<file path="config.mk">
export PLATFORM = ihp-sg13g2
export DESIGN_NAME = image_addresser
export DESIGN_NICKNAME = d
export VERILOG_FILES = /design/src/rtl/image_addresser_pkg.sv /design/src/rtl/image_addresser_fifo.sv /design/src/rtl/image_addresser.sv
export SDC_FILE = /design/constraint.sdc
export NUM_CORES = 1
export LEC_CHECK = 0
export ABC_CLOCK_PERIOD_IN_PS = 4550
export BUFFER_PORTS_ARGS = -buffer_cell sg13g2_buf_1
export CAP_MARGIN = 20
export CORE_MARGIN = 20
export CORE_UTILIZATION = 24
export CTS_BUF_LIST = sg13g2_buf_16
export DETAILED_ROUTE_END_ITERATION = 12
export GPL_TIMING_DRIVEN = 0
export SYNTH_ARGS = -nofsm -noshare
export SYNTH_HDL_FRONTEND = slang
export SYNTH_SLANG_ARGS = --single-unit
</file>
<file path="constraint.sdc">
create_clock -name clk -period 4.55 [get_ports clk]
set_input_delay 0.455 -clock clk [delete_from_list [all_inputs] [get_ports clk]]
set_output_delay 0.455 -clock clk [all_outputs]
set_load 0.05 [all_outputs]
</file>
<file path="src/rtl/image_addresser_pkg.sv">
// rtl/image_addresser_pkg.sv - shared image addresser defaults and FSM state encoding
package image_addresser_pkg;

    localparam int kImageSize          = 128;
    localparam int kImageAddressLength = 15;
    localparam int kCacheDataLength    = 16;
    localparam int kFifoDepth          = 4;

    typedef enum logic [2:0] {
        ready_s,
        kick_s,
        work_s,
        drain_s,
        done_s
    } state_t;

endpackage

</file>
<file path="src/rtl/image_addresser_fifo.sv">
// rtl/image_addresser_fifo.sv - synchronous write buffer with registered count and full/empty flags
module image_addresser_fifo #(
    parameter int kWidth = 31,
    parameter int kDepth = image_addresser_pkg::kFifoDepth
) (
    input  logic              clk,
    input  logic              reset_n,
    input  logic              i_push,
    input  logic [kWidth-1:0] i_wdata,
    input  logic              i_pop,
    output logic [kWidth-1:0] o_rdata,
    output logic              o_full,
    output logic              o_empty
);
    localparam int kPtrW = (kDepth > 1) ? $clog2(kDepth) : 1;
    localparam logic [kPtrW:0] kFullCount = (kPtrW + 1)'(kDepth);

    logic [kWidth-1:0] r_mem [kDepth];
    logic [kPtrW-1:0]  r_wr_ptr;
    logic [kPtrW-1:0]  r_rd_ptr;
    logic [kPtrW:0]    r_count;
    logic              w_push;
    logic              w_pop;

    // Overflow and underflow are blocked here so the caller's handshake stays simple.
    assign w_push  = i_push && !o_full;
    assign w_pop   = i_pop && !o_empty;
    assign o_full  = (r_count == kFullCount);
    assign o_empty = (r_count == '0);
    assign o_rdata = r_mem[r_rd_ptr];

    always_ff @(posedge clk) begin
        if (w_push) begin
            r_mem[r_wr_ptr] <= i_wdata;
        end
    end

    always_ff @(posedge clk) begin
        if (!reset_n) begin
            r_wr_ptr <= '0;
            r_rd_ptr <= '0;
            r_count  <= '0;
        end else begin
            if (w_push) begin
                r_wr_ptr <= r_wr_ptr + 1'b1;
            end
            if (w_pop) begin
                r_rd_ptr <= r_rd_ptr + 1'b1;
            end
            case ({w_push, w_pop})
                2'b10:   r_count <= r_count + 1'b1;
                2'b01:   r_count <= r_count - 1'b1;
                default: r_count <= r_count;
            endcase
        end
    end

endmodule

</file>
<file path="src/rtl/image_addresser.sv">
// rtl/image_addresser.sv - maps a raster pixel stream onto row- or column-major image RAM writes
module image_addresser #(
    parameter int kImageSize          = image_addresser_pkg::kImageSize,
    parameter int kImageAddressLength = image_addresser_pkg::kImageAddressLength,
    parameter int kCacheDataLength    = image_addresser_pkg::kCacheDataLength,
    parameter int kFifoDepth          = image_addresser_pkg::kFifoDepth
) (
    input  logic                           clk,
    input  logic                           reset_n,
    input  logic                           ia_kick,
    input  logic                           ia_transpose,
    input  logic                           pv_valid,
    input  logic [kCacheDataLength-1:0]    pv_val,
    output logic                           pv_ready,
    output logic                           ir_kick,
    output logic                           ir_done,
    output logic [kImageAddressLength-1:0] ir_addr,
    output logic [kCacheDataLength-1:0]    ir_val,
    input  logic                           ir_enable,
    output logic                           ia_done
);
    import image_addresser_pkg::*;

    localparam int kAW = kImageAddressLength;
    localparam int kDW = kCacheDataLength;
    localparam logic [kAW-1:0] kSide = kAW'(kImageSize);
    localparam logic [kAW-1:0] kLast = kAW'(kImageSize - 1);

    state_t           r_state;
    logic             r_transpose;
    logic [kAW-1:0]   r_x;
    logic [kAW-1:0]   r_y;
    logic             r_ir_kick;
    logic             r_ir_done;
    logic             r_ia_done;
    logic [kAW-1:0]   r_ir_addr;
    logic [kDW-1:0]   r_ir_val;

    logic             w_accept;
    logic             w_pop;
    logic             w_full;
    logic             w_empty;
    logic [kAW-1:0]   w_addr;
    logic [kAW+kDW-1:0] w_head;

    assign pv_ready = (r_state == work_s) && !w_full;
    assign w_accept = pv_valid && pv_ready;
    assign w_pop    = !w_empty && ir_enable;
    assign w_addr   = r_transpose ? (r_x * kSide + r_y) : (r_y * kSide + r_x);

    assign ir_kick  = r_ir_kick;
    assign ir_done  = r_ir_done;
    assign ia_done  = r_ia_done;
    assign ir_addr  = r_ir_addr;
    assign ir_val   = r_ir_val;

    image_addresser_fifo #(
        .kWidth (kAW + kDW),
        .kDepth (kFifoDepth)
    ) u_fifo (
        .clk     (clk),
        .reset_n (reset_n),
        .i_push  (w_accept),
        .i_wdata ({w_addr, pv_val}),
        .i_pop   (w_pop),
        .o_rdata (w_head),
        .o_full  (w_full),
        .o_empty (w_empty)
    );

    always_ff @(posedge clk) begin
        if (!reset_n) begin
            r_state     <= ready_s;
            r_transpose <= 1'b0;
            r_x         <= '0;
            r_y         <= '0;
            r_ir_kick   <= 1'b0;
            r_ir_done   <= 1'b0;
            r_ia_done   <= 1'b0;
            r_ir_addr   <= '1;
            r_ir_val    <= '0;
        end else begin
            r_ir_kick <= 1'b0;
            r_ir_done <= 1'b0;
            r_ia_done <= 1'b0;
            // Each popped entry is shown for exactly one cycle; idle cycles park the address at all-ones.
            r_ir_addr <= w_pop ? w_head[kAW+kDW-1 -: kAW] : '1;
            if (w_pop) begin
                r_ir_val <= w_head[kDW-1:0];
            end

            case (r_state)
                ready_s: begin
                    if (ia_kick) begin
                        r_transpose <= ia_transpose;
                        r_ir_kick   <= 1'b1;
                        r_state     <= kick_s;
                    end
                end
                kick_s: begin
                    r_x     <= '0;
                    r_y     <= '0;
                    r_state <= work_s;
                end
                work_s: begin
                    if (w_accept) begin
                        if (r_x == kLast) begin
                            r_x <= '0;
                            r_y <= r_y + 1'b1;
                            if (r_y == kLast) begin
                                r_state <= drain_s;
                            end
                        end else begin
                            r_x <= r_x + 1'b1;
                        end
                    end
                end
                drain_s: begin
                    // Empty here means the final entry was popped last edge and is on ir_addr now.
                    if (w_empty) begin
                        r_ir_done <= 1'b1;
                        r_ia_done <= 1'b1;
                        r_state   <= done_s;
                    end
                end
                done_s: begin
                    r_state <= ready_s;
                end
                default: begin
                    r_state <= ready_s;
                end
            endcase
        end
    end

endmodule
</file>
## After elaboration in Yosys (flattened, before gate mapping)

Memory sizes are Yosys's and may differ from the RTL's. A register that Yosys moved wholly into a read port is not among the register bits.
Cells that the tools add are included.

| storage, ports and cells | value |
|---|---|
| RAM bits | 124 |
| register bits | 74 |
| memories | 1 |
| bits of input ports | 22 |
| output and inout port bits | 35 |
| logic and storage cells | 71 |

| operators by class | value |
|---|---|
| mux-type cells | 20 |
| $add $sub $neg | 8 |
| reduce and logical (&&, ||, !) cells | 18 |
| equal/unequal tests | 13 |

Memories:

| memory | depth | width | read ports | clocked after memory_dff | write ports | RTL line | RTL |
|---|---|---|---|---|---|---|---|
| u_fifo.r_mem | 4 | 31 | 1 | 1 | 1 | image_addresser_fifo.sv:18 | `logic [kWidth-1:0] r_mem [kDepth];` |

Operator list:

| operator | number |
|---|---|
| $mux W15 | 5 |
| $pmux W15 S2 | 2 |
| $add A15 B1 Y15 const B | 2 |
| $add A15 B15 Y15 | 2 |
| $eq A15 B7 Y1 const B | 2 |
| $mux W3 | 5 |
| $pmux W3 S4 | 1 |
| $reduce_and A2 Y1 | 5 |
| $ne A2 B1 Y1 const B | 4 |
| $eq A3 B2 Y1 const B | 2 |
| $logic_not A3 Y1 | 2 |
| $pmux W3 S2 | 1 |
| $logic_and A1 B1 Y1 | 5 |
| $reduce_and A5 Y1 | 1 |
| $add A2 B1 Y2 const B | 2 |
| $mux W1 | 4 |
| $mux W2 | 2 |
| $reduce_bool A2 Y1 | 2 |
| $add A3 B1 Y3 const B | 1 |
| $eq A3 B1 Y1 const B | 1 |
| $eq A3 B3 Y1 const B | 1 |
| $reduce_and A3 Y1 | 1 |
| $sub A3 B1 Y3 const B | 1 |
| $eq A2 B1 Y1 const B | 1 |
| other kinds (3) | 4 |

## Depth between registers and ports, before layout

Gate-level depths: netlist of the first run.

| depth | value |
|---|---|
| word-level depth | 7 |
| mapped depth | 12 |
| mapped depth without buffers | 7 |

## Cells and area by module

Synthesis of the first run repeated with hierarchy kept, for this count alone.

| second synthesis, totals | value |
|---|---|
| cells, all modules | 833 |
| area, all modules | 18299.9 um2 |

By module, submodules not included:

| module | area an instance (um2) | sequential area each (um2) | cells an instance | instances |
|---|---|---|---|---|
| image_addresser_fifo | 10904.5 | 6515.5 | 363 | 1 |
| image_addresser | 7395.3 | 3282.2 | 470 | 1 |

## Least setup slack after synthesis of the first run

Ideal clock, no wire load.

| timing path | value |
|---|---|
| kind | register to register |
| start | reg r_x[3] |
| end | reg r_y[10] |
| arrival time | 1.472 ns |
| cell stages (with the launch flop) | 13 |
| period minus slack after synthesis | 1.593 ns |
| data required time | 4.429 ns |
| path buffers | 5 |
| setup time | 0.121 ns |
| setup slack | 2.957 ns |
| path through | dfrbpq_1 -> buf_16 -> and4_1 -> buf_8 -> and4_1 -> buf_8 -> nand3_1 -> a221oi_1 -> buf_4 -> buf_16 -> nand3_1 -> xnor2_1 -> nor2_2 |

| on the way | value |
|---|---|
| cells in the longest elaborated chain, start to end | 3 |

Ends and longest elaborated chain:

| element | RTL line | RTL |
|---|---|---|
| start: declaration | image_addresser.sv:31 | `logic [kAW-1:0] r_x;` |
| start signal: assignment | image_addresser.sv:114 | `r_x <= r_x + 1'b1;` |
| $eq A15 B7 Y1 | image_addresser.sv:107 | `if (r_x == kLast) begin` |
| $ne A2 B1 Y1 (no source line) | n/a |  |
| $reduce_and A3 Y1 (no source line) | n/a |  |
| end signal: assignment | image_addresser.sv:109 | `r_y <= r_y + 1'b1;` |
| end: declaration | image_addresser.sv:32 | `logic [kAW-1:0] r_y;` |

No other way between the ends.
A chain may end at the register's enable or synchronous reset.

## Final worst setup path of the first run

| timing path | value |
|---|---|
| start | reg r_state[1] |
| end | mem u_fifo.r_mem[0][14] |

| on the way | value |
|---|---|
| cells in the longest elaborated chain, start to end | 6 |

Ends and longest elaborated chain:

| element | RTL line | RTL |
|---|---|---|
| start: declaration | image_addresser.sv:29 | `state_t r_state;` |
| start signal: assignment | image_addresser.sv:73 | `r_state <= ready_s;` |
| start signal: assignment | image_addresser.sv:97 | `r_state <= kick_s;` |
| start signal: assignment | image_addresser.sv:103 | `r_state <= work_s;` |
| $eq A3 B2 Y1 | image_addresser.sv:46 | `assign pv_ready = (r_state == work_s) && !w_full;` |
| $logic_and A1 B1 Y1 | image_addresser.sv:46 |  |
| $logic_and A1 B1 Y1 | image_addresser.sv:47 | `assign w_accept = pv_valid && pv_ready;` |
| $logic_and A1 B1 Y1 | image_addresser_fifo.sv:26 | `assign w_push = i_push && !o_full;` |
| $mux W1 | image_addresser_fifo.sv:33 | `if (w_push) begin` |
| $mux W1 (implied by the code) | image_addresser_fifo.sv:34 | `r_mem[r_wr_ptr] <= i_wdata;` |
| end: declaration | image_addresser_fifo.sv:18 |  |

No other way between the ends.

==> results of run 1 <==
[placed cells by master, fill, tap and decap left out, drive strengths merged, types with 3 or more instances in the layout]
cell type,count
mux4,31
nand3b,3
a21oi,51
and3,8
and2,35
nor4,6
mux2,105
a221oi,9
xnor2,30
inv,29
nor3,10
nand3,21
nor2b,3
tiehi,200
nand2,47
xor2,26
nand2b,5
and4,7
a22oi,7
nand4,8
o21ai,34
or2,17
dfrbpq,200
a21o,3
nor2,83
buf,229
[registers in the layout, indices dropped and copies added, names as in the netlist, 2 cells and up, named ones only]
register / cells
ir_val: 16
r_x: 15
r_state: 3
r_y: 15
u_fifo.r_count: 3
ir_addr: 15
u_fifo.r_rd_ptr: 2
u_fifo.r_wr_ptr: 2
u_fifo.r_mem: 124
[cells in the mapped netlist, drive strengths merged, types with 26 or more instances]
master	n
a21oi	51
nand2	47
mux4	31
nor2	83
xnor2	30
buf	81
xor2	26
and2	35
mux2	105
o21ai	34
dfrbpq	200
[power groups by stage]
| stage | registers, W | logic (W) | clock network [W] |
|---|---|---|---|
| floorplan | 0.00277 | 0.000409 | 0 |
| global placement | 0.00274 | 0.000549 | 0 |
| detailed placement | 0.00275 | 0.000569 | 0 |
| CTS | 0.00273 | 0.000574 | 0.00222 |
| global route | 0.00275 | 0.000617 | 0.00229 |
| finish | 0.00273 | 0.000570 | 0.00220 |
[final cells by class]
cell class	count	area, sq um
plain buffers	81	1010
clock buffers	49	2220
clock inverters	8	43.5
fillers	4726	51000
inverters	21	114
multi-input cells	551	7160
flip-flops and latches	200	9800
tie cells	200	1450
repair buffers	99	719
[per-layer routing]
metal | global-route usage (%) | share of wire, % | wire length (microns) | vias to the layer above
Metal1 | - | - | - | 3637
Metal2 | 10.4 | 51 | 17200 | 3064
Metal3 | 7.68 | 47 | 15700 | 67
Metal4 | 0.138 | 1.6 | 543 | 3
Metal5 | 0 | 0.039 | 13 | -
[through the flow]
step / setup slack (ns) / instance area [sq um]
after floorplan: 2.96 / 19500
after global placement: 2.76 / 19900
after detailed placement: 2.28 / 20300
after CTS: 2.27 / 22500
after global routing: 2.08 / 22500
final: 2.30 / 22500
[how the worst max path moves through the flow]
| stage | to | slack [ns] |
|---|---|---|
| global placement | r_y[11] | 2.76 |
| CTS | u_fifo.r_mem[0][13] | 2.27 |
| detailed placement | u_fifo.r_mem[0][13] | 2.28 |
| floorplan | r_y[10] | 2.96 |
| global route | u_fifo.r_mem[0][12] | 2.08 |
| finish | u_fifo.r_mem[0][14] | 2.30 |
[logic make-up after synthesis]
group                  Yosys count  share of synthesized area (%)
AND/OR/NAND/NOR                255                           12.4
flip-flops                     200                           54.2
multiplexers                   136                           17.1
AO/OA/AOI/OAI                  104                           5.65
buffers and inverters          102                           6.23
XOR/XNOR                        56                           4.49
other                            1                         0.0401
[worst min-delay path, stage by stage, from the launching register on]
cell and delay (ns):
dfrbpq_1 0.17, nand2_1 0.03, o21ai_1 0.04
==> results.md, run 1 <==
- Status: complete, but fails checks
- Failing checks: fanout limit
- First DRT Iteration DRCs: 265
- Row Count: 71
- Unrepaired setup endpoints after global routing: false
- Layout Nets: 1225
- Synth area leaders: dfrbpq_1 54%, mux2_1 11%, mux4_1 6.5%
- H-tree Lvls: 5
- Clk buf depth: 3
- R2r startpoint: r_state[1]
- Vias post-DR: 6771
- Top-area cell type share of the netlist area: 54.2%
- Worst Tran Pin Value: 0.464 ns
- CP startpoint: r_state[1]
- Logic pwr share: 10.4%
- Ports: 57
- Hold Crit Endpoint: u_fifo.r_mem[2][28]
- Period minus WS final: 2.25 ns
- Sequential power share: 49.6%
- Clock skew: 0.00565 ns
- Gpl congestion: 0.476
- Max-slew violations: 0
- Total Neg Setup Slack: 0 ns
- Chip width: 315 microns
- FMAX: 444 MHz
- Depth of the most critical reg-to-reg path: 11
- Internal Power: 0.00453 W
- Layout area overhead: 24.5%
- Initial Util: 24.6%
- Crit path DAT: 2.42 ns
- WP data required: 4.72 ns
- Max-fanout violation count: 1
- Setup bufs post-CTS: 0
- Post-synth cell types: 36
- Crit. End Element: flip-flop
- Hold WC Path Type: reg -> reg
- Peak supply drop: 3.69 mV
- DRC Markers: 0
- WP depth: 11
- Mapped Cells: 854
- Share of post-route cells with drive strength above 1: 8.52%
- Critical Path Most Common Cell: buf_1
- I/O Buffers: 55
- Root buffer cell: buf_16
- Critical-path cell list: inv_1 > nor3_2 > nand3_1 > buf_8 > buf_1 > nor3_2 > buf_2 > buf_1 > buf_2 > buf_1 > mux2_1
- Ant. Diodes: 0
- Worst-Skew Late Latency: 0.29 ns
- Tcrit/Tclk final: 49.5%
- Routed vias/inst: 5.60
- Worst setup path category: reg -> reg
- Final non-filler cell total: 1209
- Initial antenna violation count: 0
- Final Util: 30.6%
- First-pass GRT wire length: 51.4 mm
- Clock sinks: 200
- Post-synthesis sequential area ratio: 54.2%
- Reg clk slew, reported paths: 0.02 ns
- Synth area leader: dfrbpq_1
- Mapped Avg Cell Area: 21.2 sq um
- Final Total Pwr: 0.00550 W
- Hold path start: u_fifo.r_mem[2][28]
- Dpl hpwl: 25.4 mm
- DRT antenna net count: 0
- Sw power: 0.000963 W
- Dpl cells: 1152
- Largest stage delay on the critical path: 0.26 ns
- Worst R2R Setup Slack: 2.30 ns
- Overflow after GRT: 0
- Area of the die: 0.0989 sq mm
- Pleak: 3340 nW
- Drt first pass iters: 4
- Yosys reg bits: 200
- Final setup fails: 0
- Power density cells: 244 mW/mm^2
- WL final: 33.5 mm
- Top_reg_cell synth: dfrbpq_1
- CTS tree: built
- Max-Cap Viols: 0
- Clk pwr share: 40.0%
- Worst Hold Depth: 2
- Slowest cell on crit path: buf_1
- Largest net degree at the start of global routing: 17
- Reg-to-reg critical path endpoint: u_fifo.r_mem[0][14]
- Sw frac: 17.5%
- Hold_buf cts: 0
- Routed WL per cell: 27.7 microns
- Tapcells: 0
- Core area: 0.0736 sq mm
- Min Hold Slack: 0.285 ns
- Hold Fails Final Rpt: 0
- Number of global-route vias before repair: 7312
- Worst-path fanout max: 8
- Syn Std Cell Area: 0.0181 sq mm
- Ys Warns: 1
- Crit start category: flip-flop
- Post-CTS Resized: 0
- Die height: 315 microns
- TritonCTS buffer count: 49
- Tot GR Track Use: 4.49%
- Worst path buffer plus inverter count: 7
- Max_slew headroom: 81.5%
- Top delay family on crit path: buffers and inverters
(Power assumes the default switching activity.)
==> run 2, diff against run 1 <==
ABC_AREA = 1   (was unset)
ABC_CLOCK_PERIOD_IN_PS = 1900   (was 4550)
clock period = 1.9 ns   (was 4.55 ns; I/O delays follow)
==> run 2 against run 1 <==
The run still ends with fanout limit unresolved. Power grew to 2.7 times the previous value. Combinational power grew to 4.8 times the previous value. Non-clock buffer count is 18 higher. Setup slack worse by 2.2 ns. Sequential cell count stayed put. Final cell count is 21% higher. Critical path depth is 5 higher. Synthesized cell count is 26% higher. Via count is 21% higher. Die area is 3.5% lower. Routed wire length is 15% higher. Utilization is 0.55 points higher.
==> results.md, run 2 <==
- Synth area leader: dfrbpq_1
- Worst-path fanout max: 4 (-4)
- Post-synthesis mux area share: 4.07% (-13 points)
- Most frequent cells in the layout: 200 x tiehi, 195 x dfrbpq_1, 176 x buf_1
- Most frequent cells after synthesis: 200 x dfrbpq_1, 163 x nand2_1, 127 x a21oi_1, 127 x o21ai_1, 106 x inv_1
- Core area: 0.0711 sq mm (-3.3%)
- Overflow after GRT: 0 (unchanged)
- Logic pwr share: 18.2% (+7.8 points)
- Post-synth cell types: 32 (-11%)
- Ports: 57 (unchanged)
- Initial Util: 24.4% (-0.16 points)
- Tot GR Track Use: 5.25% (+0.75 points)
- Syn Std Cell Area: 0.0174 sq mm (-4.0%)
- Sequential power share: 46.9% (-2.7 points)
- Chip width: 309 microns (-1.7%)
- Simple-gate area share of the yosys netlist: 17.3% (+4.9 points)
- WL final: 38.4 mm (+15%)
- TritonCTS buffer count: 49 (unchanged)
- Routed vias/inst: 5.60 (about the same)
- Tcrit/Tclk final: 93.3% (+44 points)
- Setup crit end: r_x[14]
- Die height: 309 microns (-1.7%)
- First DRT Iteration DRCs: 403 (+52%)
- Hold Fails Final Rpt: 0 (unchanged)
- CTS tree: built
- Hold WC Path Type: in -> reg
- Gpl congestion: 0.457 (-4.0%)
- Top_reg_cell synth: dfrbpq_1
- Worst-Skew Late Latency: 0.30 ns (about the same)
- Area of the die: 0.0955 sq mm (-3.5%)
- Final setup fails: 0 (unchanged)
- Largest net degree at the start of global routing: 17 (unchanged)
- Sw power: 0.00359 W (+270%)
- Worst setup margin: 0.127 ns (-2.17 ns)
- Post-synthesis sequential area ratio: 56.4% (+2.2 points)
- Clk pwr share: 34.9% (-5.1 points)
- Tapcells: 0 (unchanged)
- Clock sinks: 200 (unchanged)
- Initial antenna violation count: 0 (unchanged)
- Layout area overhead: 27.6%
- DRC Markers: 0 (unchanged)
- Top reg by flops: u_fifo.r_mem
- Total Neg Setup Slack: 0 ns (unchanged)
- Crit path DAT: 1.95 ns (-0.47 ns)
- Crit. End Element: flip-flop
- First-pass GRT wire length: 57.6 mm (+12%)
- Reg clk slew, reported paths: 0.02 ns (about the same)
- I/O Buffers: 56 (+1.8%)
- Share of post-route cells with drive strength above 1: 7.16% (-1.4 points)
- CP startpoint: r_x[2]
- Max-slew violations: 0 (unchanged)
- Mapped Cells: 1078 (+26%)
- FMAX: 564 MHz (+27%)
- Max-fanout violation count: 1 (unchanged)
- Row Count: 70 (-1.4%)
- Number of global-route vias before repair: 8213 (+12%)
- Pleak: 3180 nW (-4.7%)
- Ant. Diodes: 0 (unchanged)
- Crit start category: flip-flop
- Routed WL per cell: 26.2 microns (-5.4%)
- WP data required: 2.07 ns (-2.65 ns)
- Reg-to-reg critical path endpoint: r_x[14]
- Drt first pass iters: 5 (+1)
- Layout Nets: 1482 (+21%)
- Worst R2R Setup Slack: 0.13 ns (-2.17 ns)
- Synth area leaders: dfrbpq_1 56%, nand2_1 6.8%, a21oi_1 6.6%
- Clk buf depth: 3 (unchanged)
- Most common cell in the netlist: dfrbpq_1
- Max_slew headroom: 86.9% (+5.4 points)
- Mapped Avg Cell Area: 16.1 sq um (-24%)
- Worst Tran Pin Value: 0.329 ns (-0.135 ns)
- Root buffer cell: buf_16
- Ys Warns: 1 (unchanged)
- H-tree Lvls: 5 (unchanged)
- Dpl hpwl: 29.7 mm (+17%)
- Failing checks: fanout limit
- Largest family of logic cells by synthesized area: simple AND/OR/NAND/NOR gates
- Min Hold Slack: 0.0842 ns (-0.201 ns)
- Vias post-DR: 8204 (+21%)
- Worst setup path category: reg -> reg
- Clock skew: 0.00986 ns (+0.00420 ns)
- Sw frac: 23.8% (+6.3 points)
- Peak supply drop: 12.3 mV (+230%)
- Top-area cell type share of the netlist area: 56.4% (+2.2 points)
- DRT antenna net count: 0 (unchanged)
- Dpl ws: -0.161 ns (-2.44 ns)
- Hold path start: pv_val[2]
- Status: complete, but fails checks
- Commonest non-fill, non-tap cell in the layout: tiehi
- Largest register FFs: 124 (unchanged)
- R2r startpoint: r_x[2]
- Max-Cap Viols: 0 (unchanged)
- Power density cells: 681 mW/mm^2 (+180%)
- Internal Power: 0.0115 W (+150%)
- Period minus WS final: 1.77 ns (-0.481 ns)
- Depth of the most critical reg-to-reg path: 16 (+5)
- Compound-Gate Fraction of Synth Area: 14.6% (+9.0 points)
- Post-synthesis xor/xnor area fraction: 1.34% (-3.2 points)
- Yosys reg bits: 200 (unchanged)
run 2: cell count changes in the layout (fill, tap and decap cells not counted), sizes merged, moves of 16 or more:
| cell | before | now |
|---|---|---|
| nand2 | 47 | 169 |
| buf | 229 | 247 |
| inv | 29 | 115 |
| mux2 | 105 | 39 |
| a21oi | 51 | 128 |
| xnor2 | 30 | 6 |
| xor2 | 26 | 10 |
| mux4 | 31 | 0 |
| or2 | 17 | 0 |
| o21ai | 34 | 127 |
| nor2 | 83 | 106 |
| and2 | 35 | 10 |
| nor3 | 10 | 35 |
run 2: critical path, cell delays in order (launching register included):
cell and delay [ns]:
dfrbpq_2 0.20, inv_2 0.04, nor3_2 0.12, nand4_1 0.17
nor2_2 0.12, buf_1 0.09, buf_1 0.07, buf_1 0.07
buf_1 0.08, nand2_2 0.07, nor4_2 0.18, nand2_2 0.09
nor2b_2 0.08, nand2_2 0.08, nor2b_2 0.07, xnor2_1 0.09
nor2_1 0.04
run 2: power groups by stage:
stage	Combinational (W)	Clock [W]	Sequential (W)
CTS	0.00269	0.00530	0.00708
floorplan	0.00151	0	0.00734
detailed placement	0.00265	0	0.00712
global placement	0.00247	0	0.00709
finish	0.00275	0.00526	0.00709
global route	0.00306	0.00547	0.00714
run 2: how the worst min path moves through the flow:
stage	depth (start not counted)	endpoint
finish	3	u_fifo.r_mem[1][2]
global route	3	u_fifo.r_mem[1][2]
CTS	3	u_fifo.r_mem[1][2]
detailed placement	2	u_fifo.r_mem[0][11]
global placement	2	u_fifo.r_mem[0][6]
floorplan	2	u_fifo.r_mem[0][0]
run 2: kinds of logic (layout without fill, tap and decap cells):
group / after synthesis / in the layout
AOI/OAI and AO/OA: 275 / 275
and+or+nand+nor: 374 / 374
DFF: 200 / 200
muxes: 39 / 39
xor gates and xnor gates: 16 / 16
other: 1 / 200
buffers and inverters: 173 / 362
run 2: final cells by class:
| class | instances | area (sq um) |
|---|---|---|
| fill | 4658 | 49000 |
| sequential | 200 | 9810 |
| multi-input combinational | 704 | 6510 |
| clock buffer | 49 | 2220 |
| tie | 200 | 1450 |
| timing repair buffer | 132 | 1020 |
| inverter | 107 | 602 |
| buffer | 66 | 508 |
| clock inverter | 8 | 43.5 |
run 2: what timing repair did:
item,in CTS,in global routing
setup buffers,2,21
setup endpoints to repair,43,138
hold endpoints to repair,0,0
hold buffers,0,0
pin swaps,1,11
resized for setup,10,29
run 2: metal layers:
layer | up-vias | wire length (microns) | global-route usage [%]
Metal1 | 4278 | - | -
Metal2 | 3713 | 21100 | 13.6
Metal3 | 209 | 15500 | 7.83
Metal4 | 4 | 1740 | 0.152
Metal5 | - | 23 | 0
run 2: stage by stage:
stage	utilization, %	area [sq um]	power (W)	std cells
after global routing	31.2	22200	0.0157	1466
final	31.2	22200	0.0151	1466
after global placement	27.0	19200	0.00956	1333
after CTS	30.8	21900	0.0151	1446
after detailed placement	27.6	19600	0.00977	1387
after floorplan	-	18800	0.00885	1277
==> run 3, diff against run 2 <==
ABC_CLOCK_PERIOD_IN_PS = unset   (was 1900)
CORE_UTILIZATION = 54   (was 24)
PLACE_DENSITY = 0.78   (was unset)
==> run 3 against run 2 <==
The flow still finishes with violations (fanout limit). Final area is 0.97% lower. Global-route usage up 4.6 points. Hold slack lost 0.0062 ns. Critical endpoint is now u_fifo.r_mem[3][4]. Highest routed layer unchanged. Die area decreased by 50%. Fmax increased by 1.1%.
==> results.md, run 3 (synthesis results as in run 2) <==
- Depth of the most critical reg-to-reg path: 12 (-4)
- Critical Path Most Common Cell: buf_1
- Chip width: 219 microns (-29%)
- Hold_buf cts: 0 (unchanged)
- Ant. Diodes: 0 (unchanged)
- Worst path buffer plus inverter count: 4 (-1)
- Number of global-route vias before repair: 8202 (-0.13%)
- Clock sinks: 200 (unchanged)
- Hold path start: pv_val[6]
- Critical-path cell list: nor2_2 > nand2_2 > a21oi_2 > and2_1 > buf_8 > nand2_1 > nor2_1 > buf_1 > buf_1 > buf_1 > nor2_1 > a21oi_1
- Final Total Pwr: 0.0150 W (-0.96%)
- Core area: 0.0311 sq mm (-56%)
- Sw frac: 23.5% (-0.31 points)
- Initial antenna violation count: 0 (unchanged)
- Status: complete, but fails checks
- Slowest cell on crit path: buf_1
- Tapcells: 0 (unchanged)
- Max_slew headroom: 85.1% (-1.8 points)
- Ports: 57 (unchanged)
- Largest net degree at the start of global routing: 17 (unchanged)
- Clock skew: 0.00463 ns (-0.00523 ns)
- Layout area overhead: 26.4%
- WL final: 35.2 mm (-8.2%)
- Largest stage delay on the critical path: 0.24 ns (+0.04 ns)
- Worst Hold Depth: 3 (unchanged)
- Gpl congestion: 0.500 (+9.4%)
- Dpl cells: 1387 (unchanged)
- Worst R2R Setup Slack: 0.15 ns (+0.02 ns)
- Commonest non-fill, non-tap cell in the layout: tiehi
- Max-Cap Viols: 0 (unchanged)
- Top delay family on crit path: buffers and inverters
- Pleak: 715 nW (-78%)
- Metal4 WL: 1.77 mm (+1.7%)
- Top reg by flops: u_fifo.r_mem
- Max-fanout violation count: 1 (unchanged)
- Largest register FFs: 124 (unchanged)
- Dpl ws: -0.103 ns (+0.0585 ns)
- FMAX: 570 MHz (+1.1%)
- Vias post-DR: 8178 (-0.32%)
- Crit. End Element: flip-flop
- DRT antenna net count: 0 (unchanged)
- Initial Util: 55.8% (+31 points)
- Root buffer cell: buf_16
- TritonCTS buffer count: 49 (unchanged)
- CTS tree: built
- I/O Buffers: 56 (unchanged)
- Die height: 219 microns (-29%)
- Clk pwr share: 35.0% (about the same)
- Worst setup path category: reg -> reg
- Peak supply drop: 8.28 mV (-33%)
- Reg clk slew, reported paths: 0.02 ns (about the same)
- DRC Markers: 0 (unchanged)
- WL Metal2: 17.7 mm (-16%)
- Max-slew violations: 0 (unchanged)
- Hold Fails Final Rpt: 0 (unchanged)
- Failing checks: fanout limit
- Crit start category: flip-flop
- WP data required: 2.06 ns (about the same)
- Worst setup margin: 0.147 ns (+0.0198 ns)
- Clk buf depth: 3 (unchanged)
- Area of the die: 0.0481 sq mm (-50%)
- Overflow after GRT: 0 (unchanged)
- Hold Crit Endpoint: u_fifo.r_mem[1][6]
- Crit path DAT: 1.91 ns (-0.04 ns)
- R2r startpoint: r_state[0]
- Routed vias/inst: 5.64 (+0.78%)
- Unrepaired setup endpoints after global routing: false
- Total Neg Setup Slack: 0 ns (unchanged)
- Share of post-route cells with drive strength above 1: 5.59% (-1.6 points)
- Row Count: 46 (-34%)
- Number of fill cells: 1438 (-69%)
- Worst Tran Pin Value: 0.375 ns (+0.0458 ns)
- Tot GR Track Use: 9.87% (+4.6 points)
- Worst-Skew Late Latency: 0.29 ns (about the same)
- Sw power: 0.00351 W (-2.3%)
- H-tree Lvls: 5 (unchanged)
- Power density cells: 681 mW/mm^2 (about the same)
- Worst-path fanout max: 8 (+4)
- Drt first pass iters: 5 (unchanged)
- Routed length on Metal3: 15.7 mm (+1.3%)
- Logic pwr share: 17.6% (-0.6 points)
- Sequential power share: 47.4% (+0.5 points)
- Final non-filler cell total: 1450 (-1.1%)
- Reg-to-reg critical path endpoint: u_fifo.r_mem[3][4]
- Layout Nets: 1466 (-1.1%)
- Period minus WS final: 1.75 ns (-0.0198 ns)
- Final Util: 70.5% (+39 points)
- Most frequent cells in the layout: 200 x tiehi, 199 x dfrbpq_1, 171 x buf_1
- First-pass GRT wire length: 54.9 mm (-4.6%)
- Tcrit/Tclk final: 92.3% (-1.0 points)
- Routed WL per cell: 24.3 microns (-7.2%)
- Internal Power: 0.0114 W (-0.53%)
- Final setup fails: 0 (unchanged)
- Hold WC Path Type: in -> reg
- Dpl hpwl: 26.9 mm (-9.4%)
- CP startpoint: r_state[0]
- First DRT Iteration DRCs: 431 (+6.9%)
## run 3: stage by stage
step | hold slack (ns) | cell area (sq um)
6_report | 0.0780 | 22000
2_1_floorplan | 0.266 | 18800
4_1_cts | 0.0503 | 21900
3_5_place_dp | 0.280 | 19600
3_3_place_gp | 0.275 | 19200
5_1_grt | 0.0561 | 22000
## run 3: power groups by stage
stage	Combinational [W]	Clock [W]	Sequential (W)
2_1_floorplan	0.00151	0	0.00734
3_3_place_gp	0.00238	0	0.00709
3_5_place_dp	0.00257	0	0.00712
4_1_cts	0.00259	0.00526	0.00708
5_1_grt	0.00290	0.00543	0.00714
6_report	0.00263	0.00524	0.00709
## run 3: worst max path at each step
stage / to / slack, ns / cells past startpoint
after floorplan: r_x[14] / 0.22 / 15
after global placement: r_x[14] / 0.09 / 15
after detailed placement: r_y[5] / -0.10 / 14
after CTS: r_y[5] / 0.01 / 15
after global routing: r_x[14] / 0.003 / 16
final: u_fifo.r_mem[3][4] / 0.15 / 12
## run 3: final cells by class
| class | instances | area, sq um | area share, % |
|---|---|---|---|
| flip-flops and latches | 200 | 9800 | 44.6 |
| clock inverters | 8 | 43.5 | 0.198 |
| repair buffers | 116 | 855 | 3.89 |
| tie cells | 200 | 1450 | 6.61 |
| plain buffers | 66 | 506 | 2.31 |
| multi-input cells | 704 | 6490 | 29.5 |
| inverters | 107 | 590 | 2.69 |
| clock buffers | 49 | 2220 | 10.1 |
## run 3: timing repair
| action | CTS | global route |
|---|---|---|
| cloned | 0 | 0 |
| pin swaps | 0 | 2 |
| hold endpoints to repair | 0 | 0 |
| resized for setup | 3 | 7 |
| setup buffers | 1 | 5 |
| setup endpoints to repair | 5 | 75 |
## run 3: tightest hold or removal path, stage by stage
cell	delay [ns]
buf_1	0.06
nand2_1	0.04
o21ai_1	0.04
## run 3: per-layer routing
layer	global-route usage (%)	part of all wire (%)	vias to the layer above
Metal5	0	0.045	-
Metal2	24.5	50	3643
Metal4	0.0643	5.0	4
Metal3	15.9	45	282
Metal1	-	-	4249
